This design was run with a modified .lib file in place of the original IHP SG13G2 PDK's. Gate delays, capacitances and power were changed (see the excerpt below), so these are not the results of the original IHP SG13G2. The PDK's .lef, .gds and wire RC files are unchanged.

File: config.mk
export PLATFORM = ihp-sg13g2
export DESIGN_NAME = vartheta_seq
export DESIGN_NICKNAME = d
export VERILOG_FILES = /design/src/rtl/vartheta_seq.sv
export SDC_FILE = /design/constraint.sdc
export NUM_CORES = 1
export LEC_CHECK = 0
export BUFFER_PORTS_ARGS = -buffer_cell sg13g2_buf_2
export CAP_MARGIN = 20
export CORE_MARGIN = 20
export CORE_UTILIZATION = 35
export DETAILED_ROUTE_END_ITERATION = 8
export HOLD_SLACK_MARGIN = 0.06
export LIB_FILES = /design/modified/sg13g2_stdcell_typ_1p20V_25C.lib
export PLACE_DENSITY_LB_ADDON = 0.1
export SLEW_MARGIN = 20
export SYNTH_ARGS = -nofsm -noshare
export SYNTH_HDL_FRONTEND = slang
export SYNTH_SLANG_ARGS = --single-unit
export TNS_END_PERCENT = 10
File: constraint.sdc
create_clock -name clk -period 1.4 [get_ports clk]
set_clock_uncertainty 0.1 [all_clocks]
set_input_delay 0.28 -clock clk [delete_from_list [all_inputs] [get_ports clk]]
set_output_delay 0.28 -clock clk [all_outputs]
set_load 0.05 [all_outputs]
File: src/rtl/vartheta_seq.sv
// Column-serial SWAN vartheta layer: rotates the four columns of a half-state one per cycle.
// Define VARTHETA_SEQ_FAST_EN to rotate all four columns combinationally on the accepting edge.
module vartheta_seq #(
    parameter int SIDE_SIZE   = 128,
    parameter int COLUMN_SIZE = SIDE_SIZE / 4,
    parameter int PA          = 1,
    parameter int PB          = 9,
    parameter int PC          = 19
) (
    input  logic                 clk,
    input  logic                 rst_n,
    input  logic                 in_valid,
    output logic                 in_ready,
    input  logic                 inv,
    input  logic [0:SIDE_SIZE-1] x,
    output logic                 out_valid,
    input  logic                 out_ready,
    output logic [0:SIDE_SIZE-1] y,
    output logic                 busy
);

    function automatic int col_amount(input int k);
        case (k)
            0:       return PC;
            1:       return PB;
            2:       return PA;
            default: return 0;
        endcase
    endfunction

    // Rotating a doubled column avoids zero-width slices when the amount is 0.
    function automatic logic [0:SIDE_SIZE-1] rotate_word(input logic [0:SIDE_SIZE-1] w,
                                                         input logic inverse);
        logic [0:SIDE_SIZE-1]     r;
        logic [2*COLUMN_SIZE-1:0] dbl;
        r = w;
        for (int k = 0; k < 4; k++) begin
            dbl = {w[k*COLUMN_SIZE +: COLUMN_SIZE], w[k*COLUMN_SIZE +: COLUMN_SIZE]};
            if (inverse) begin
                dbl = dbl << col_amount(k);
                r[k*COLUMN_SIZE +: COLUMN_SIZE] = dbl[2*COLUMN_SIZE-1 -: COLUMN_SIZE];
            end else begin
                dbl = dbl >> col_amount(k);
                r[k*COLUMN_SIZE +: COLUMN_SIZE] = dbl[COLUMN_SIZE-1:0];
            end
        end
        return r;
    endfunction

    logic [0:SIDE_SIZE-1] data_q, data_d;
    logic                 accept;

    assign accept = in_valid && in_ready;
    assign y      = data_q;

`ifdef VARTHETA_SEQ_FAST_EN

    logic valid_q, valid_d;

    assign in_ready  = !valid_q || out_ready;
    assign out_valid = valid_q;
    assign busy      = 1'b0;

    always_comb begin
        // NOTE: every variable gets a default first so no path leaves it unassigned (no latch).
        valid_d = valid_q;
        data_d  = data_q;
        if (accept) begin
            data_d  = rotate_word(x, inv);
            valid_d = 1'b1;
        end else if (out_ready) begin
            valid_d = 1'b0;
        end
    end

    // NOTE: the data register is reset because y must read 0 straight out of reset.
    always_ff @(posedge clk or negedge rst_n) begin
        if (!rst_n) begin
            valid_q <= 1'b0;
            data_q  <= '0;
        end else begin
            // NOTE: non-blocking updates so every flop samples pre-edge values.
            valid_q <= valid_d;
            data_q  <= data_d;
        end
    end

`else

    typedef enum logic [1:0] {IDLE, ROT, DONE} state_e;

    state_e               state_q, state_d;
    logic [1:0]           cnt_q, cnt_d;
    logic                 mode_q, mode_d;
    logic [0:SIDE_SIZE-1] rot_all;

    assign in_ready  = (state_q == IDLE) || ((state_q == DONE) && out_ready);
    assign out_valid = (state_q == DONE);
    assign busy      = (state_q == ROT);

    // All columns are rotated here; only column cnt_q is written back each cycle.
    assign rot_all = rotate_word(data_q, mode_q);

    always_comb begin
        // NOTE: every variable gets a default first so no path leaves it unassigned (no latch).
        state_d = state_q;
        cnt_d   = cnt_q;
        data_d  = data_q;
        mode_d  = mode_q;
        unique case (state_q)
            IDLE: begin
                if (accept) begin
                    data_d  = x;
                    mode_d  = inv;
                    cnt_d   = 2'd0;
                    state_d = ROT;
                end
            end
            ROT: begin
                for (int k = 0; k < 4; k++) begin
                    if (cnt_q == 2'(k)) begin
                        data_d[k*COLUMN_SIZE +: COLUMN_SIZE] = rot_all[k*COLUMN_SIZE +: COLUMN_SIZE];
                    end
                end
                cnt_d = cnt_q + 2'd1;
                if (cnt_q == 2'd3) begin
                    state_d = DONE;
                end
            end
            DONE: begin
                if (out_ready) begin
                    state_d = IDLE;
                    if (in_valid) begin
                        data_d  = x;
                        mode_d  = inv;
                        cnt_d   = 2'd0;
                        state_d = ROT;
                    end
                end
            end
            default: state_d = IDLE;
        endcase
    end

    // NOTE: the data register is reset because y must read 0 straight out of reset.
    always_ff @(posedge clk or negedge rst_n) begin
        if (!rst_n) begin
            state_q <= IDLE;
            cnt_q   <= 2'd0;
            data_q  <= '0;
            mode_q  <= 1'b0;
        end else begin
            // NOTE: non-blocking updates so every flop samples pre-edge values.
            state_q <= state_d;
            cnt_q   <= cnt_d;
            data_q  <= data_d;
            mode_q  <= mode_d;
        end
    end

`endif

endmodule

File: ihp-sg13g2_excerpts/config.mk
# Excerpt of ihp-sg13g2/config.mk
# The design's config.mk overrides what is set with ?=.
export DONT_USE_CELLS += \
sg13g2_lgcp_1 \
sg13g2_sighold \
sg13g2_slgcp_1 \
sg13g2_dfrbp_2
export MIN_ROUTING_LAYER    ?= Metal2
export MAX_ROUTING_LAYER    ?= Metal5
File: ihp-sg13g2_excerpts/tech.lef
# Excerpt of ihp-sg13g2/lef/sg13g2_tech.lef
LAYER Metal2
  TYPE ROUTING ;
  DIRECTION VERTICAL ;
  PITCH 0.48 ;
  WIDTH 0.20 ;
END Metal2
LAYER Metal3
  TYPE ROUTING ;
  DIRECTION HORIZONTAL ;
  PITCH 0.42 ;
  WIDTH 0.20 ;
END Metal3
LAYER Metal4
  TYPE ROUTING ;
  DIRECTION VERTICAL ;
  PITCH 0.48 ;
  WIDTH 0.20 ;
END Metal4
LAYER Metal5
  TYPE ROUTING ;
  DIRECTION HORIZONTAL ;
  PITCH 0.42 ;
  WIDTH 0.20 ;
END Metal5
# Excerpt of ihp-sg13g2/lef/sg13g2_stdcell.lef
SITE CoreSite
  CLASS CORE ;
  SIZE 0.48 BY 3.78 ;
END CoreSite
File: ihp-sg13g2_excerpts/setRC.tcl
# Excerpt of ihp-sg13g2/setRC.tcl
# Resistance in kohm and capacitance in pF, per um of wire. Final timing uses extracted values instead.
set_layer_rc -layer Metal2 -resistance 2.53519E-03 -capacitance 1.69121E-04
set_layer_rc -layer Metal3 -resistance 1.54329E-03 -capacitance 1.82832E-04
set_layer_rc -layer Metal4 -resistance 6.31424E-04 -capacitance 1.66454E-04
set_layer_rc -layer Metal5 -resistance 6.84051E-04 -capacitance 8.57431E-05
set_wire_rc -signal -resistance 2.07259E-03 -capacitance 1.73072E-04
set_wire_rc -clock -resistance 2.48603E-03 -capacitance 1.44812E-04
File: ihp-sg13g2_excerpts/modified/cells.lib
/* Modified .lib (not the original IHP SG13G2 values) */
/* Excerpt of the modified library that the flow read. Cells: for some kinds of gate, the type with
   the most instances after synthesis of run 1. It also covers part of the worst setup path after
   synthesis of run 1. Delay tables are given for some arcs of that path, cut to the rows and
   columns near its slews and loads. The other tables are samples, cut to their first index points.
   Other cells, attributes and tables are omitted. */
/* /design/modified/sg13g2_stdcell_typ_1p20V_25C.lib (modified) */
library (sg13g2_stdcell_typ_1p20V_25C) {
  delay_model : table_lookup;
  capacitive_load_unit (1,pf);
  leakage_power_unit : "1pW";
  time_unit : "1ns";
  voltage_unit : "1V";
  nom_voltage : 1.2;
  power_lut_template (POWER_7x7ds1) {
    variable_1 : input_transition_time;
    variable_2 : total_output_net_capacitance;
  }
  lu_table_template (TIMING_DELAY_7x7ds1) {
    variable_1 : input_net_transition;
    variable_2 : total_output_net_capacitance;
  }
  power_lut_template (passive_POWER_7x1ds1) {
    variable_1 : input_transition_time;
  }
  cell (sg13g2_a22oi_1) {
    area : 10.8486;
    cell_leakage_power : 170.804;
    pin (Y) {
      direction : "output";
      function : "!((A1*A2)+(B1*B2))";
      max_capacitance : 0.3;
      timing () {
        related_pin : "A1";
        timing_sense : negative_unate;
        timing_type : combinational;
        cell_rise (TIMING_DELAY_7x7ds1) {
          index_1 ("0.0186, 0.0966");
          index_2 ("0.001, 0.0234");
          values ( \
            "0.0784092, 0.269047", \
            "0.118941, 0.317341" \
          );
        }
      }
    }
    pin (A1) {
      direction : "input";
      capacitance : 0.00270014;
    }
    pin (A2) {
      direction : "input";
      capacitance : 0.00269325;
    }
    pin (B1) {
      direction : "input";
      capacitance : 0.00264295;
    }
    pin (B2) {
      direction : "input";
      capacitance : 0.00262339;
    }
  }
  cell (sg13g2_buf_2) {
    area : 9.072;
    cell_leakage_power : 145.236;
    pin (X) {
      direction : "output";
      function : "A";
      max_capacitance : 0.6;
      internal_power () {
        related_pin : "A";
        rise_power (POWER_7x7ds1) {
          index_1 ("0.0186, 0.0966, 0.174");
          index_2 ("0.001, 0.0468, 0.078");
          values ( \
            "0.00796511, 0.00877343, 0.00878655", \
            "0.00774802, 0.00835121, 0.00855055", \
            "0.00780993, 0.00813791, 0.0082214" \
          );
        }
      }
    }
    pin (A) {
      direction : "input";
      capacitance : 0.00254068;
    }
  }
  cell (sg13g2_buf_8) {
    area : 23.5872;
    pin (X) {
      direction : "output";
      function : "A";
      max_capacitance : 2.4;
      timing () {
        related_pin : "A";
        timing_sense : positive_unate;
        timing_type : combinational;
        cell_rise (TIMING_DELAY_7x7ds1) {
          index_1 ("0.0186, 0.0966");
          index_2 ("0.001, 0.1872, 0.312");
          values ( \
            "0.0659271, 0.151879, 0.203642", \
            "0.110541, 0.19788, 0.249467" \
          );
        }
      }
    }
    pin (A) {
      direction : "input";
      capacitance : 0.00830881;
    }
  }
  cell (sg13g2_dfrbpq_1) {
    area : 48.9888;
    cell_leakage_power : 444.149;
    pin (Q) {
      direction : "output";
      function : "IQ";
      max_capacitance : 0.3;
      timing () {
        related_pin : "CLK";
        timing_sense : non_unate;
        timing_type : rising_edge;
        cell_rise (TIMING_DELAY_7x7ds1) {
          index_1 ("0.0186, 0.0966, 0.174");
          index_2 ("0.001, 0.0234, 0.039");
          values ( \
            "0.243847, 0.345627, 0.4132", \
            "0.302457, 0.405135, 0.472889", \
            "0.342501, 0.44499, 0.512727" \
          );
        }
      }
    }
    pin (CLK) {
      direction : "input";
      capacitance : 0.00232653;
      internal_power () {
        rise_power (passive_POWER_7x1ds1) {
          index_1 ("0.0186, 0.0966, 0.174");
          values ( \
            "0.00784323, 0.00756895, 0.0075877" \
          );
        }
      }
    }
    pin (D) {
      direction : "input";
      capacitance : 0.00119248;
    }
    pin (RESET_B) {
      direction : "input";
      capacitance : 0.00427279;
    }
    ff (IQ,IQN) {
      clear : "RESET_B'";
      clocked_on : "CLK";
      next_state : "D";
    }
  }
  cell (sg13g2_inv_1) {
    area : 5.4432;
    cell_leakage_power : 51.0326;
    pin (Y) {
      direction : "output";
      function : "!(A)";
      max_capacitance : 0.3;
      timing () {
        related_pin : "A";
        timing_sense : negative_unate;
        timing_type : combinational;
        cell_rise (TIMING_DELAY_7x7ds1) {
          index_1 ("0.0186, 0.0966, 0.174");
          index_2 ("0.001, 0.0234, 0.039");
          values ( \
            "0.0232381, 0.0959335, 0.144795", \
            "0.0450117, 0.143938, 0.194746", \
            "0.055889, 0.181964, 0.238698" \
          );
        }
      }
    }
    pin (A) {
      direction : "input";
      capacitance : 0.00306817;
    }
  }
  cell (sg13g2_mux2_1) {
    area : 18.144;
    cell_leakage_power : 241.412;
    pin (X) {
      direction : "output";
      function : "(!S*A0)+(S*A1)";
      max_capacitance : 0.3;
      timing () {
        related_pin : "A0";
        timing_sense : positive_unate;
        timing_type : combinational;
        cell_rise (TIMING_DELAY_7x7ds1) {
          index_1 ("0.0186, 0.0966");
          index_2 ("0.001, 0.0234");
          values ( \
            "0.0800954, 0.151691", \
            "0.1161, 0.188033" \
          );
        }
      }
      internal_power () {
        related_pin : "S";
        rise_power (POWER_7x7ds1) {
          index_1 ("0.0186, 0.0966, 0.174");
          index_2 ("0.001, 0.0234, 0.039");
          values ( \
            "0.00571837, 0.00595814, 0.00597547", \
            "0.00566082, 0.00588844, 0.00592523", \
            "0.00564116, 0.00582418, 0.00586299" \
          );
        }
      }
    }
    pin (A0) {
      direction : "input";
      capacitance : 0.00255811;
    }
    pin (A1) {
      direction : "input";
      capacitance : 0.00265384;
    }
    pin (S) {
      direction : "input";
      capacitance : 0.00464629;
    }
  }
  cell (sg13g2_nand2_1) {
    area : 7.2576;
    cell_leakage_power : 62.5591;
    pin (Y) {
      direction : "output";
      function : "!(A*B)";
      max_capacitance : 0.3;
    }
    pin (A) {
      direction : "input";
      capacitance : 0.0034054;
    }
    pin (B) {
      direction : "input";
      capacitance : 0.00351418;
    }
  }
  cell (sg13g2_nand2b_1) {
    area : 9.072;
    pin (Y) {
      direction : "output";
      function : "!(!A_N*B)";
      max_capacitance : 0.3;
      timing () {
        related_pin : "B";
        timing_sense : negative_unate;
        timing_type : combinational;
        cell_fall (TIMING_DELAY_7x7ds1) {
          index_1 ("0.174, 0.3294, 0.6408, 1.263");
          index_2 ("0.001, 0.0234");
          values ( \
            "0.119173, 0.314153", \
            "0.148532, 0.394637", \
            "0.187823, 0.520228", \
            "0.243462, 0.706901" \
          );
        }
      }
    }
    pin (A_N) {
      direction : "input";
      capacitance : 0.00264577;
    }
    pin (B) {
      direction : "input";
      capacitance : 0.00356994;
    }
  }
  cell (sg13g2_nor2b_1) {
    area : 9.072;
    cell_leakage_power : 148.494;
    pin (Y) {
      direction : "output";
      function : "!(A+!B_N)";
      max_capacitance : 0.3;
      timing () {
        related_pin : "B_N";
        timing_sense : positive_unate;
        timing_type : combinational;
        cell_rise (TIMING_DELAY_7x7ds1) {
          index_1 ("0.0186, 0.0966");
          index_2 ("0.039, 0.0648, 0.108");
          values ( \
            "0.413122, 0.62232, 0.972808", \
            "0.461149, 0.670559, 1.02101" \
          );
        }
      }
    }
    pin (A) {
      direction : "input";
      capacitance : 0.00286501;
    }
    pin (B_N) {
      direction : "input";
      capacitance : 0.00222061;
    }
  }
  cell (sg13g2_o21ai_1) {
    area : 9.072;
    cell_leakage_power : 91.1808;
    pin (Y) {
      direction : "output";
      function : "!((A1+A2)*B1)";
      max_capacitance : 0.3;
      timing () {
        related_pin : "A1";
        timing_sense : negative_unate;
        timing_type : combinational;
        cell_rise (TIMING_DELAY_7x7ds1) {
          index_1 ("0.0186, 0.0966");
          index_2 ("0.001, 0.0234");
          values ( \
            "0.0802098, 0.268352", \
            "0.114418, 0.307238" \
          );
        }
      }
    }
    pin (A1) {
      direction : "input";
      capacitance : 0.00387728;
    }
    pin (A2) {
      direction : "input";
      capacitance : 0.00384169;
    }
    pin (B1) {
      direction : "input";
      capacitance : 0.00369107;
    }
  }
}
# results with the modified .lib
# Use of the excerpt's cells after synthesis of run 1
# synth_cells_by_type
cell,count,total_area_um2
mux2_1,317,5751.6
dfrbpq_1,133,6515.5
buf_2,15,136.1
buf_8,14,330.2
nor2b_1,7,63.5
a22oi_1,4,43.4
nand2_1,4,29.0
o21ai_1,2,18.1
inv_1,2,10.9
nand2b_1,1,9.1
other types (10),21,250.4
total,520,13157.9

# Cell delays on the worst setup path before layout of run 1
# No wires, ideal clock.
# synth_launch
path_type,register to register
launch_clk_at_ns,0.0000
# synth_path_arcs
cell,arc,edges,input_transition_ns,fanout,output_load_pF,cell_delay_ns,out_arrival_ns
dfrbpq_1,CLK to Q,rise to rise,0.0000,1,0.0084,0.2636,0.2636
buf_8,A to X,rise to rise,0.0714,6,0.0208,0.1053,0.3690
nor2b_1,B_N to Y,rise to rise,0.0310,2,0.0537,0.5401,0.9090
nand2b_1,B to Y,rise to fall,0.6364,1,0.0034,0.2224,1.1314
nand2_1,B to Y,fall to rise,0.1647,1,0.0012,0.1029,1.2343
# synth_path_end
arrival_ns,1.2343
required_time_ns,1.0925
setup_slack_ns,-0.1418

# results with the modified .lib
==> results by group, run 1 <==
Timing
  • Final worst slack: -0.227 ns
  • Maximum clock frequency: 0.615 GHz
  • Measured slew at the worst slew-check pin: 0.259 ns
  • Period minus WS final: 1.63 ns
  • Hold_ws: 0.0866 ns
  • Slew Viols, Final: 0
  • Endpoints failing setup: 121
  • RSZ-0062 raised after global routing: true
  • Relative max-transition margin: 89.7%
  • Max-fanout violation count: 1
  • Final period utilization: 116%
  • Final Hold Vio Count: 0
  • Fin Setup TNS: -12.39 ns

Die
  • IO Count: 264
  • Initial Util: 36.0%
  • N_taps: 0
  • Die W: 234 um
  • Core area: 36600 um^2
  • Die span in y: 234 um
  • Row count: 50
  • Die area: 54700 um^2

Setup path
  • CP endpoint kind: output port
  • R2r endpoint: y[28]
  • Reg2Reg Depth: 7
  • Critical Path, Cell by Cell: nor2b_2 > buf_8 > buf_16 > buf_16
  • RR Startpoint: state_q[0]
  • CP most frequent cell: buf_16
  • Crit Path Max Fanout: 4
  • Crit-path max cell delay: 0.30 ns
  • Top delay family on crit path: flip-flops
  • CP required: 1.02 ns
  • Type of the worst setup path: flip-flop to output port
  • Startpoint types: flip-flop
  • Max stage delay cell, worst path: dfrbpq_2
  • CP arrival: 1.25 ns
  • Buf/Inv on CP: 3
  • Flop-to-flop setup slack: -0.17 ns

Place
  • GP Congestion: 0.581
  • HPWL Detailed: 25.2 mm
  • # port buffers: 263

Synthesis
  • Synth cell types: 20
  • Yosys top cell area share: 49.5%
  • Post-synthesis mux area share: 44.3%
  • Simple-Gate Fraction of Synth Area: 1.19%
  • Main combinational cell family by area after synthesis: multiplexers
  • Syn Std Cell Area: 13200 um^2
  • Synth warn: 1
  • Mapped Nets: 653
  • Compound-Gate Fraction of Synth Area: 0.633%
  • #FFs+latches synth: 133
  • Avg Cell Area, Syn: 25.3 um^2
  • Post-Syn Instances: 520
  • Largest cells by area after synthesis: dfrbpq_1 50%, mux2_1 44%, buf_8 2.5%, buf_2 1.0%, mux2_2 0.61%
  • Share of the yosys chip area belonging to registers: 49.5%
  • Post-synthesis xor/xnor area fraction: 0%
  • Area leader, netlist: dfrbpq_1

Cells and area
  • Share of cells above drive strength 1: 48.1%
  • Synth-to-Final Area Change: 65.6%
  • Final net count: 1143
  • FILL cells: 1742
  • Most frequent cells in the layout: 317 x mux2_1, 181 x buf_2, 176 x buf_8
  • Ant. Diodes: 0
  • Commonest non-fill, non-tap cell in the layout: mux2_1

Clock network
  • Clock sink count: 133
  • Worst-Skew Late Latency: 0.45 ns
  • CTS tree: done
  • CTS clk-pin slew, worst paths: 0.03 ns
  • Num CTS Buffers: 49
  • H-tree Lvls: 5
  • Root buf cell: buf_8
  • Clk buf depth: 3

Routing
  • DR iter-0 viols: 207
  • Metal2 wire length: 18.5 mm
  • Routed wire length: 34.2 mm
  • Metal4 WL: 255 um
  • First-pass iteration count of the detailed router: 4
  • Total number of vias: 5660
  • Detail-routed via count per cell: 5.58
  • Metal3 wire len: 15.4 mm
  • DRC: 0
  • Detail Route Antenna Nets: 0
  • Routed WL per cell: 33.7 um

Global routing
  • Antenna violations before repair: 0
  • Largest net degree at the start of global routing: 17
  • GRT overflow: 0
  • Global-route wire length before repair: 49.7 mm
  • Vias in the first global route: 6530
  • Gr usage total: 7.97%

Outcome
  • Failing checks: fanout limit, setup timing
  • Status: complete, but fails checks

Run
  • Max cap viols: 0

Min path
  • Hold path depth: 3
  • Class of the worst hold path: input pin to flip-flop
  • Hold_sp: x[4]
  • Worst Hold Path EP: y[4]

Power
  • VDD IR-drop max: 14500 uV
  • Power density over the cells: 1150 nW/um^2
  • Total power: 25.1 mW
  • Leakage: 1290 nW
==> per-stage QoR <==
| stage | setup slack, ns | instances | util, % | cell area [um^2] |
|---|---|---|---|---|
| 2_1_floorplan | 0.00497 | 520 | - | 13200 |
| 3_5_place_dp | -0.201 | 850 | 45.7 | 16700 |
| 6_report | -0.227 | 1014 | 59.6 | 21800 |
| 4_1_cts | -0.241 | 995 | 56.5 | 20700 |
| 3_3_place_gp | -0.181 | 850 | 45.7 | 16700 |
| 5_1_grt | -0.360 | 1014 | 59.6 | 21800 |
==> report_power, final <==
part / internal (mW) / total, mW / switching (mW)
Clock: 2.84 / 4.17 / 1.32
Combinational: 7.18 / 13.7 / 6.50
Sequential: 5.81 / 7.30 / 1.49
Total: 15.8 / 25.1 / 9.31
==> timing repair <==
| action | 4_1_cts | 5_1_grt |
|---|---|---|
| pin swaps | 0 | 2 |
| endpoints found under the setup margin | 191 | 229 |
| gates resized for setup | 153 | 160 |
| endpoints found under the hold margin | 83 | 15 |
| hold buffers | 83 | 15 |
| setup buffers | 7 | 4 |
==> how the worst max path moves through the flow <==
stage / startpoint / endpoint / slack [ns] / depth (start not counted)
finish: state_q[0] / busy / -0.23 / 4
global route: state_q[0] / busy / -0.36 / 4
CTS: state_q[1] / in_ready / -0.24 / 4
detailed placement: out_ready / y[15] / -0.20 / 6
global placement: out_ready / y[18] / -0.18 / 6
floorplan: state_q[0] / y[11] / 0.005 / 6
==> layout make-up <==
class,count,area (um^2),share of cell area [%]
clock buffers,55,1560,7.14
inverters,2,10.9,0.0499
multi-input cells,346,6090,27.9
flip-flops and latches,133,6660,30.5
repair buffers,478,7490,34.3
==> flip-flops by register name, indices dropped and copies added, names as in the netlist <==
register and flops:
state_q 2, cnt_q 2, mode_q 1, y 128
==> cell usage after synthesis <==
cell type	number
a21o_1	1
a21oi_1	1
a22oi_1	4
buf_1	7
buf_2	15
buf_4	3
buf_8	14
dfrbpq_1	133
inv_1	2
mux2_1	317
mux2_2	4
nand2_1	4
nand2_2	1
nand2b_1	1
nand2b_2	1
nand3_1	1
nor2_1	1
nor2b_1	7
nor2b_2	1
o21ai_1	2
==> worst register-to-register path: stages (launching register included) <==
cell,delay [ns]
dfrbpq_2,0.30
nor2b_2,0.20
buf_1,0.13
buf_8,0.13
buf_16,0.11
buf_8,0.10
mux2_1,0.17
mux2_1,0.12
==> metal layers <==
metal | vias to the layer above | global-route usage, % | part of all wire (%)
Metal2 | 2623 | 19.1 | 54
Metal5 | - | 0 | 0
Metal4 | 0 | 0 | 0.75
Metal3 | 43 | 13.4 | 45
Metal1 | 2994 | - | -
==> logic make-up after synthesis <==
kind of cell	Yosys count
simple gates	17
buf+inv	41
flops	133
compound gates	8
mux	321
Note: power is estimated with default switching activity, not from simulation.
==> inputs of run 2 (changes only) <==
--- a/config.mk
+++ b/config.mk
@@ -13,6 +13,7 @@
 export HOLD_SLACK_MARGIN = 0.06
 export LIB_FILES = /design/modified/sg13g2_stdcell_typ_1p20V_25C.lib
 export PLACE_DENSITY_LB_ADDON = 0.1
+export SKIP_LAST_GASP = 1
 export SLEW_MARGIN = 20
 export SYNTH_ARGS = -nofsm -noshare
 export SYNTH_HDL_FRONTEND = slang
# results with the modified .lib
==> results by group, run 2 (same netlist as run 1, synthesis figures left out) <==
Die
  • IO Count: 264 (unchanged)
  • Row count: 50 (unchanged)
  • Die W: 234 um (unchanged)
  • Initial Util: 36.0% (unchanged)
  • N_taps: 0 (unchanged)
  • Core area: 36600 um^2 (unchanged)
  • Die span in y: 234 um (unchanged)
  • Die area: 54700 um^2 (unchanged)

Setup path
  • CP required: 1.02 ns (about the same)
  • CP endpoint kind: output port
  • CP arrival: 1.25 ns (about the same)
  • Crit path to: busy
  • CP most frequent cell: buf_16
  • Max stage delay cell, worst path: dfrbpq_2
  • Crit-path max cell delay: 0.30 ns (about the same)
  • Crit Path Max Fanout: 4 (unchanged)
  • Buf/Inv on CP: 3 (unchanged)
  • Top delay family on crit path: flip-flops
  • Type of the worst setup path: flip-flop to output port
  • Crit. path cell count: 4 (unchanged)
  • RR Startpoint: state_q[0]
  • R2r endpoint: y[74]
  • Reg2Reg Depth: 6 (-1)
  • Startpoint types: flip-flop
  • Setup crit start: state_q[0]
  • Flop-to-flop setup slack: -0.18 ns (about the same)
  • Critical Path, Cell by Cell: nor2b_2 > buf_8 > buf_16 > buf_16

Routing
  • First-pass iteration count of the detailed router: 4 (unchanged)
  • Total number of vias: 5622 (-0.67%)
  • Routed WL per cell: 32.3 um (-4.3%)
  • Detail Route Antenna Nets: 0 (unchanged)
  • DR iter-0 viols: 185 (-11%)
  • Detail-routed via count per cell: 5.53 (-0.87%)
  • Routed wire length: 32.8 mm (-4.1%)
  • DRC: 0 (unchanged)

Outcome
  • Failing checks: fanout limit, setup timing
  • Status: complete, but fails checks

Global routing
  • Gr usage total: 7.80% (-0.17 points)
  • Largest net degree at the start of global routing: 17 (unchanged)
  • Antenna violations before repair: 0 (unchanged)
  • Global-route wire length before repair: 48.7 mm (-2.0%)
  • GRT overflow: 0 (unchanged)
  • Vias in the first global route: 6494 (-0.55%)

Timing
  • Final Hold Vio Count: 0 (unchanged)
  • Maximum clock frequency: 0.614 GHz (about the same)
  • Relative max-transition margin: 89.6% (-0.090 points)
  • Endpoints failing setup: 140 (+16%)
  • Slew Viols, Final: 0 (unchanged)
  • Final period utilization: 116% (about the same)
  • Period minus WS final: 1.63 ns (+0.00130 ns)
  • Final worst slack: -0.228 ns (-0.00131 ns)
  • Measured slew at the worst slew-check pin: 0.261 ns (+0.00226 ns)
  • Max-fanout violation count: 1 (unchanged)
  • RSZ-0062 raised after global routing: true

Clock network
  • H-tree Lvls: 5 (unchanged)
  • Root buf cell: buf_8
  • Worst-Skew Late Latency: 0.45 ns (about the same)
  • CTS tree: done
  • Clk buf depth: 3 (unchanged)
  • Clock sink count: 133 (unchanged)
  • Num CTS Buffers: 49 (unchanged)
  • CTS clk-pin slew, worst paths: 0.03 ns (about the same)

Cells and area
  • FILL cells: 1890 (+8.5%)
  • Synth-to-Final Area Change: 52.7%
  • Ant. Diodes: 0 (unchanged)
  • Final net count: 1145 (+0.17%)
  • Largest register FFs: 128 (unchanged)
  • Share of cells above drive strength 1: 39.6% (-8.6 points)
  • Finished Layout Cells: 1016 (+0.20%)
  • Commonest non-fill, non-tap cell in the layout: mux2_1
  • Final instance area: 20100 um^2 (-7.8%)
  • Most frequent cells in the layout: 317 x mux2_1, 284 x buf_2, 131 x dfrbpq_1

Place
  • GP Congestion: 0.581 (unchanged)
  • Placed cell areas: 16700 um^2 (unchanged)
  • DP Cell Count: 850 (unchanged)
  • HPWL Detailed: 25.2 mm (unchanged)
  • # port buffers: 263 (unchanged)

Power
  • VDD IR-drop max: 12200 uV (-16%)
  • Power density over the cells: 1140 nW/um^2 (-1.2%)
  • Leakage: 1360 nW (+5.8%)
  • Total power: 22.9 mW (-8.9%)

Min path
  • Hold_sp: x[16]
  • Class of the worst hold path: input pin to flip-flop

Run
  • Max cap viols: 0 (unchanged)
==> run 2: cell count changes in the layout (fill, tap and decap cells not counted), moves of 2 or more <==
cell,delta
buf_8,-98
buf_4,-13
buf_16,-2
dfrbpq_1,+75
buf_2,+103
buf_1,+11
dfrbpq_2,-75
==> run 2: worst min path at each step <==
| stage | to | slack [ns] | cells past startpoint |
|---|---|---|---|
| global placement | y[107] | 0.33 | 1 |
| finish | y[16] | 0.09 | 3 |
| detailed placement | y[114] | 0.33 | 1 |
| floorplan | cnt_q[0] | 0.33 | 0 |
| global route | y[71] | 0.06 | 3 |
| CTS | y[79] | 0.06 | 3 |
==> run 2: repair_timing <==
item,4_1_cts,5_1_grt
gates resized for setup,13,4
setup endpoints to repair,191,240
setup buffers,7,5
endpoints found under the hold margin,84,15
hold buffers,84,15
==> run 2: routing by layer <==
layer / routed length [um] / up-vias / track usage (%)
Metal1: - / 3005 / -
Metal2: 17400 / 2589 / 18.5
Metal3: 15300 / 28 / 13.2
Metal4: 132 / 0 / 0
Metal5: 0 / - / 0
==> run 2: power breakdown <==
| group | total (mW) | internal [mW] | switching (mW) |
|---|---|---|---|
| clock | 4.16 | 2.84 | 1.32 |
| sequential | 6.82 | 5.66 | 1.17 |
| combinational | 11.9 | 5.51 | 6.41 |
==> run 2: layout make-up <==
class,count,area (um^2),area share (%)
timing repair buffer,480,5930,29.5
clock buffer,55,1560,7.75
sequential,133,6520,32.4
inverter,2,10.9,0.0542
multi-input combinational,346,6080,30.3
==> run 2: worst min-delay path, cell delays in order <==
cell,delay [ns]
buf_2,0.07
mux2_1,0.09
mux2_1,0.09
==> run 2: through the flow <==
| step | setup WS, ns | hold slack (ns) | util, % | setup TNS [ns] |
|---|---|---|---|---|
| 2_1_floorplan | 0.00497 | 0.331 | - | 0 |
| 6_report | -0.228 | 0.0871 | 55.0 | -14.42 |
| 5_1_grt | -0.359 | 0.0611 | 55.0 | -34.35 |
| 3_5_place_dp | -0.201 | 0.329 | 45.7 | -15.80 |
| 3_3_place_gp | -0.181 | 0.329 | 45.7 | -14.81 |
| 4_1_cts | -0.241 | 0.0606 | 54.1 | -14.47 |
==> inputs of run 3 (changes only) <==
--- a/config.mk
+++ b/config.mk
@@ -9,6 +9,7 @@
 export CAP_MARGIN = 20
 export CORE_MARGIN = 20
 export CORE_UTILIZATION = 35
+export CTS_BUF_LIST = sg13g2_buf_16
 export DETAILED_ROUTE_END_ITERATION = 8
 export HOLD_SLACK_MARGIN = 0.06
 export LIB_FILES = /design/modified/sg13g2_stdcell_typ_1p20V_25C.lib
# results with the modified .lib
==> results by group, run 3 (same netlist as run 1, synthesis figures left out) <==
Die
  • Die area: 54700 um^2 (unchanged)
  • Die span in y: 234 um (unchanged)
  • Die W: 234 um (unchanged)
  • Row count: 50 (unchanged)
  • Core area: 36600 um^2 (unchanged)
  • N_taps: 0 (unchanged)
  • IO Count: 264 (unchanged)
  • Initial Util: 36.0% (unchanged)

Clock network
  • Clk buf depth: 3 (unchanged)
  • CTS clk-pin slew, worst paths: 0.02 ns (about the same)
  • Root buf cell: buf_16
  • CTS tree: done
  • Clock sink count: 133 (unchanged)
  • Num CTS Buffers: 49 (unchanged)
  • Worst-Skew Late Latency: 0.35 ns (-0.10 ns)
  • H-tree Lvls: 5 (unchanged)

Cells and area
  • Largest register FFs: 128 (unchanged)
  • Share of cells above drive strength 1: 42.2% (+2.6 points)
  • Most frequent cells in the layout: 317 x mux2_1, 279 x buf_2, 131 x dfrbpq_1
  • Commonest non-fill, non-tap cell in the layout: mux2_1
  • Final net count: 1077 (-5.9%)
  • FILL cells: 1901 (+0.58%)
  • Synth-to-Final Area Change: 50.7%
  • Ant. Diodes: 0 (unchanged)

Global routing
  • Gr usage total: 7.77% (-0.030 points)
  • Vias in the first global route: 6269 (-3.5%)
  • Antenna violations before repair: 0 (unchanged)
  • Largest net degree at the start of global routing: 17 (unchanged)
  • GRT overflow: 0 (unchanged)
  • Global-route wire length before repair: 48.1 mm (-1.2%)

Setup path
  • CP required: 1.47 ns (+0.45 ns)
  • CP endpoint kind: flip-flop
  • CP arrival: 1.69 ns (+0.44 ns)
  • Startpoint types: flip-flop
  • Crit Path Max Fanout: 8 (+4)
  • Type of the worst setup path: flip-flop to flip-flop

Place
  • HPWL Detailed: 25.2 mm (unchanged)
  • Pre-CTS setup slack: -0.201 ns (unchanged)
  • GP Congestion: 0.581 (unchanged)
  • # port buffers: 263 (unchanged)

Power
  • VDD IR-drop max: 14800 uV (+21%)
  • Leakage: 1380 nW (+1.6%)
  • Total power: 24.6 mW (+7.5%)
  • Power density over the cells: 1240 nW/um^2 (+8.9%)

Routing
  • First-pass iteration count of the detailed router: 4 (unchanged)
  • Detail-routed via count per cell: 5.73 (+3.5%)
  • Routed wire length: 32.4 mm (-1.2%)
  • Metal2 wire length: 16.9 mm (-2.8%)
  • Metal4 WL: 168 um (+27%)
  • DRC: 0 (unchanged)
  • Metal3 wire len: 15.4 mm (+0.39%)
  • Detail Route Antenna Nets: 0 (unchanged)
  • Total number of vias: 5430 (-3.4%)
  • Routed WL per cell: 34.2 um (+5.9%)
  • DR iter-0 viols: 209 (+13%)

Timing
  • Slew Viols, Final: 0 (unchanged)
  • Period minus WS final: 1.62 ns (-0.00623 ns)
  • Max-fanout violation count: 1 (unchanged)
  • Endpoints failing setup: 122 (-13%)
  • Final worst slack: -0.222 ns (+0.00623 ns)
  • Final Hold Vio Count: 0 (unchanged)
  • Final period utilization: 116% (-0.44 points)
  • RSZ-0062 raised after global routing: true
  • Relative max-transition margin: 89.8% (+0.18 points)
  • Maximum clock frequency: 0.617 GHz (+0.38%)
  • Measured slew at the worst slew-check pin: 0.257 ns (-0.00460 ns)

Outcome
  • Failing checks: fanout limit, setup timing
  • Status: complete, but fails checks

Run
  • Max cap viols: 0 (unchanged)

Min path
  • Class of the worst hold path: input pin to flip-flop
## run 3: path summary, 6_finish.rpt
kind | slack (ns) | cells past startpoint | end | startpoint
max | -0.22 | 9 | y[44] | state_q[1]
min | 0.16 | 3 | y[47] | x[47]
max reg2reg | -0.22 | 9 | y[44] | state_q[1]
min reg2reg | 0.34 | 1 | y[104] | y[104]
max in group asynchronous | 0.55 | 4 | y[52] | rst_n
min in group asynchronous | 0.22 | 2 | y[124] | rst_n
## run 3: through the flow
step	cell area [um^2]	setup TNS (ns)	hold WS, ns	util (%)	cells
2_1_floorplan	13200	0	0.331	-	520
3_3_place_gp	16700	-14.81	0.329	45.7	850
3_5_place_dp	16700	-15.80	0.329	45.7	850
4_1_cts	19700	-11.23	0.0731	53.9	943
5_1_grt	19800	-28.18	0.0729	54.2	948
6_report	19800	-15.04	0.160	54.2	948
## run 3: critical path, cell delays in order (launching register included)
cell and delay [ns]:
dfrbpq_2 0.31, buf_2 0.12, nor2b_2 0.11, buf_2 0.15, buf_16 0.10, buf_8 0.08
buf_16 0.09, buf_8 0.10, mux2_1 0.18, mux2_1 0.12
## run 3: power by group
part | total, mW | switching [mW] | internal (mW)
logic | 12.0 | 6.43 | 5.58
clock network | 5.77 | 1.62 | 4.16
registers | 6.83 | 1.17 | 5.66
## run 3: cell type report
class | count | area, um^2 | area share, %
Timing Repair Buffer | 412 | 4970 | 25.1
Clock buffer | 49 | 2220 | 11.2
Inverter | 2 | 10.9 | 0.0549
Clock inverter | 6 | 32.7 | 0.165
Sequential cell | 133 | 6520 | 32.9
Multi-Input combinational cell | 346 | 6080 | 30.6
## run 3: routing by layer
metal   GRT usage [%]  part of all wire, %
Metal3           13.3                   47
Metal2           18.3                   52
Metal5              0                    0
Metal4              0                 0.52
## run 3: repair_timing
item,CTS,global route
setup buffers,7,3
gates resized for setup,17,4
endpoints found under the setup margin,122,163
hold buffers,31,2
hold endpoints to repair,31,2
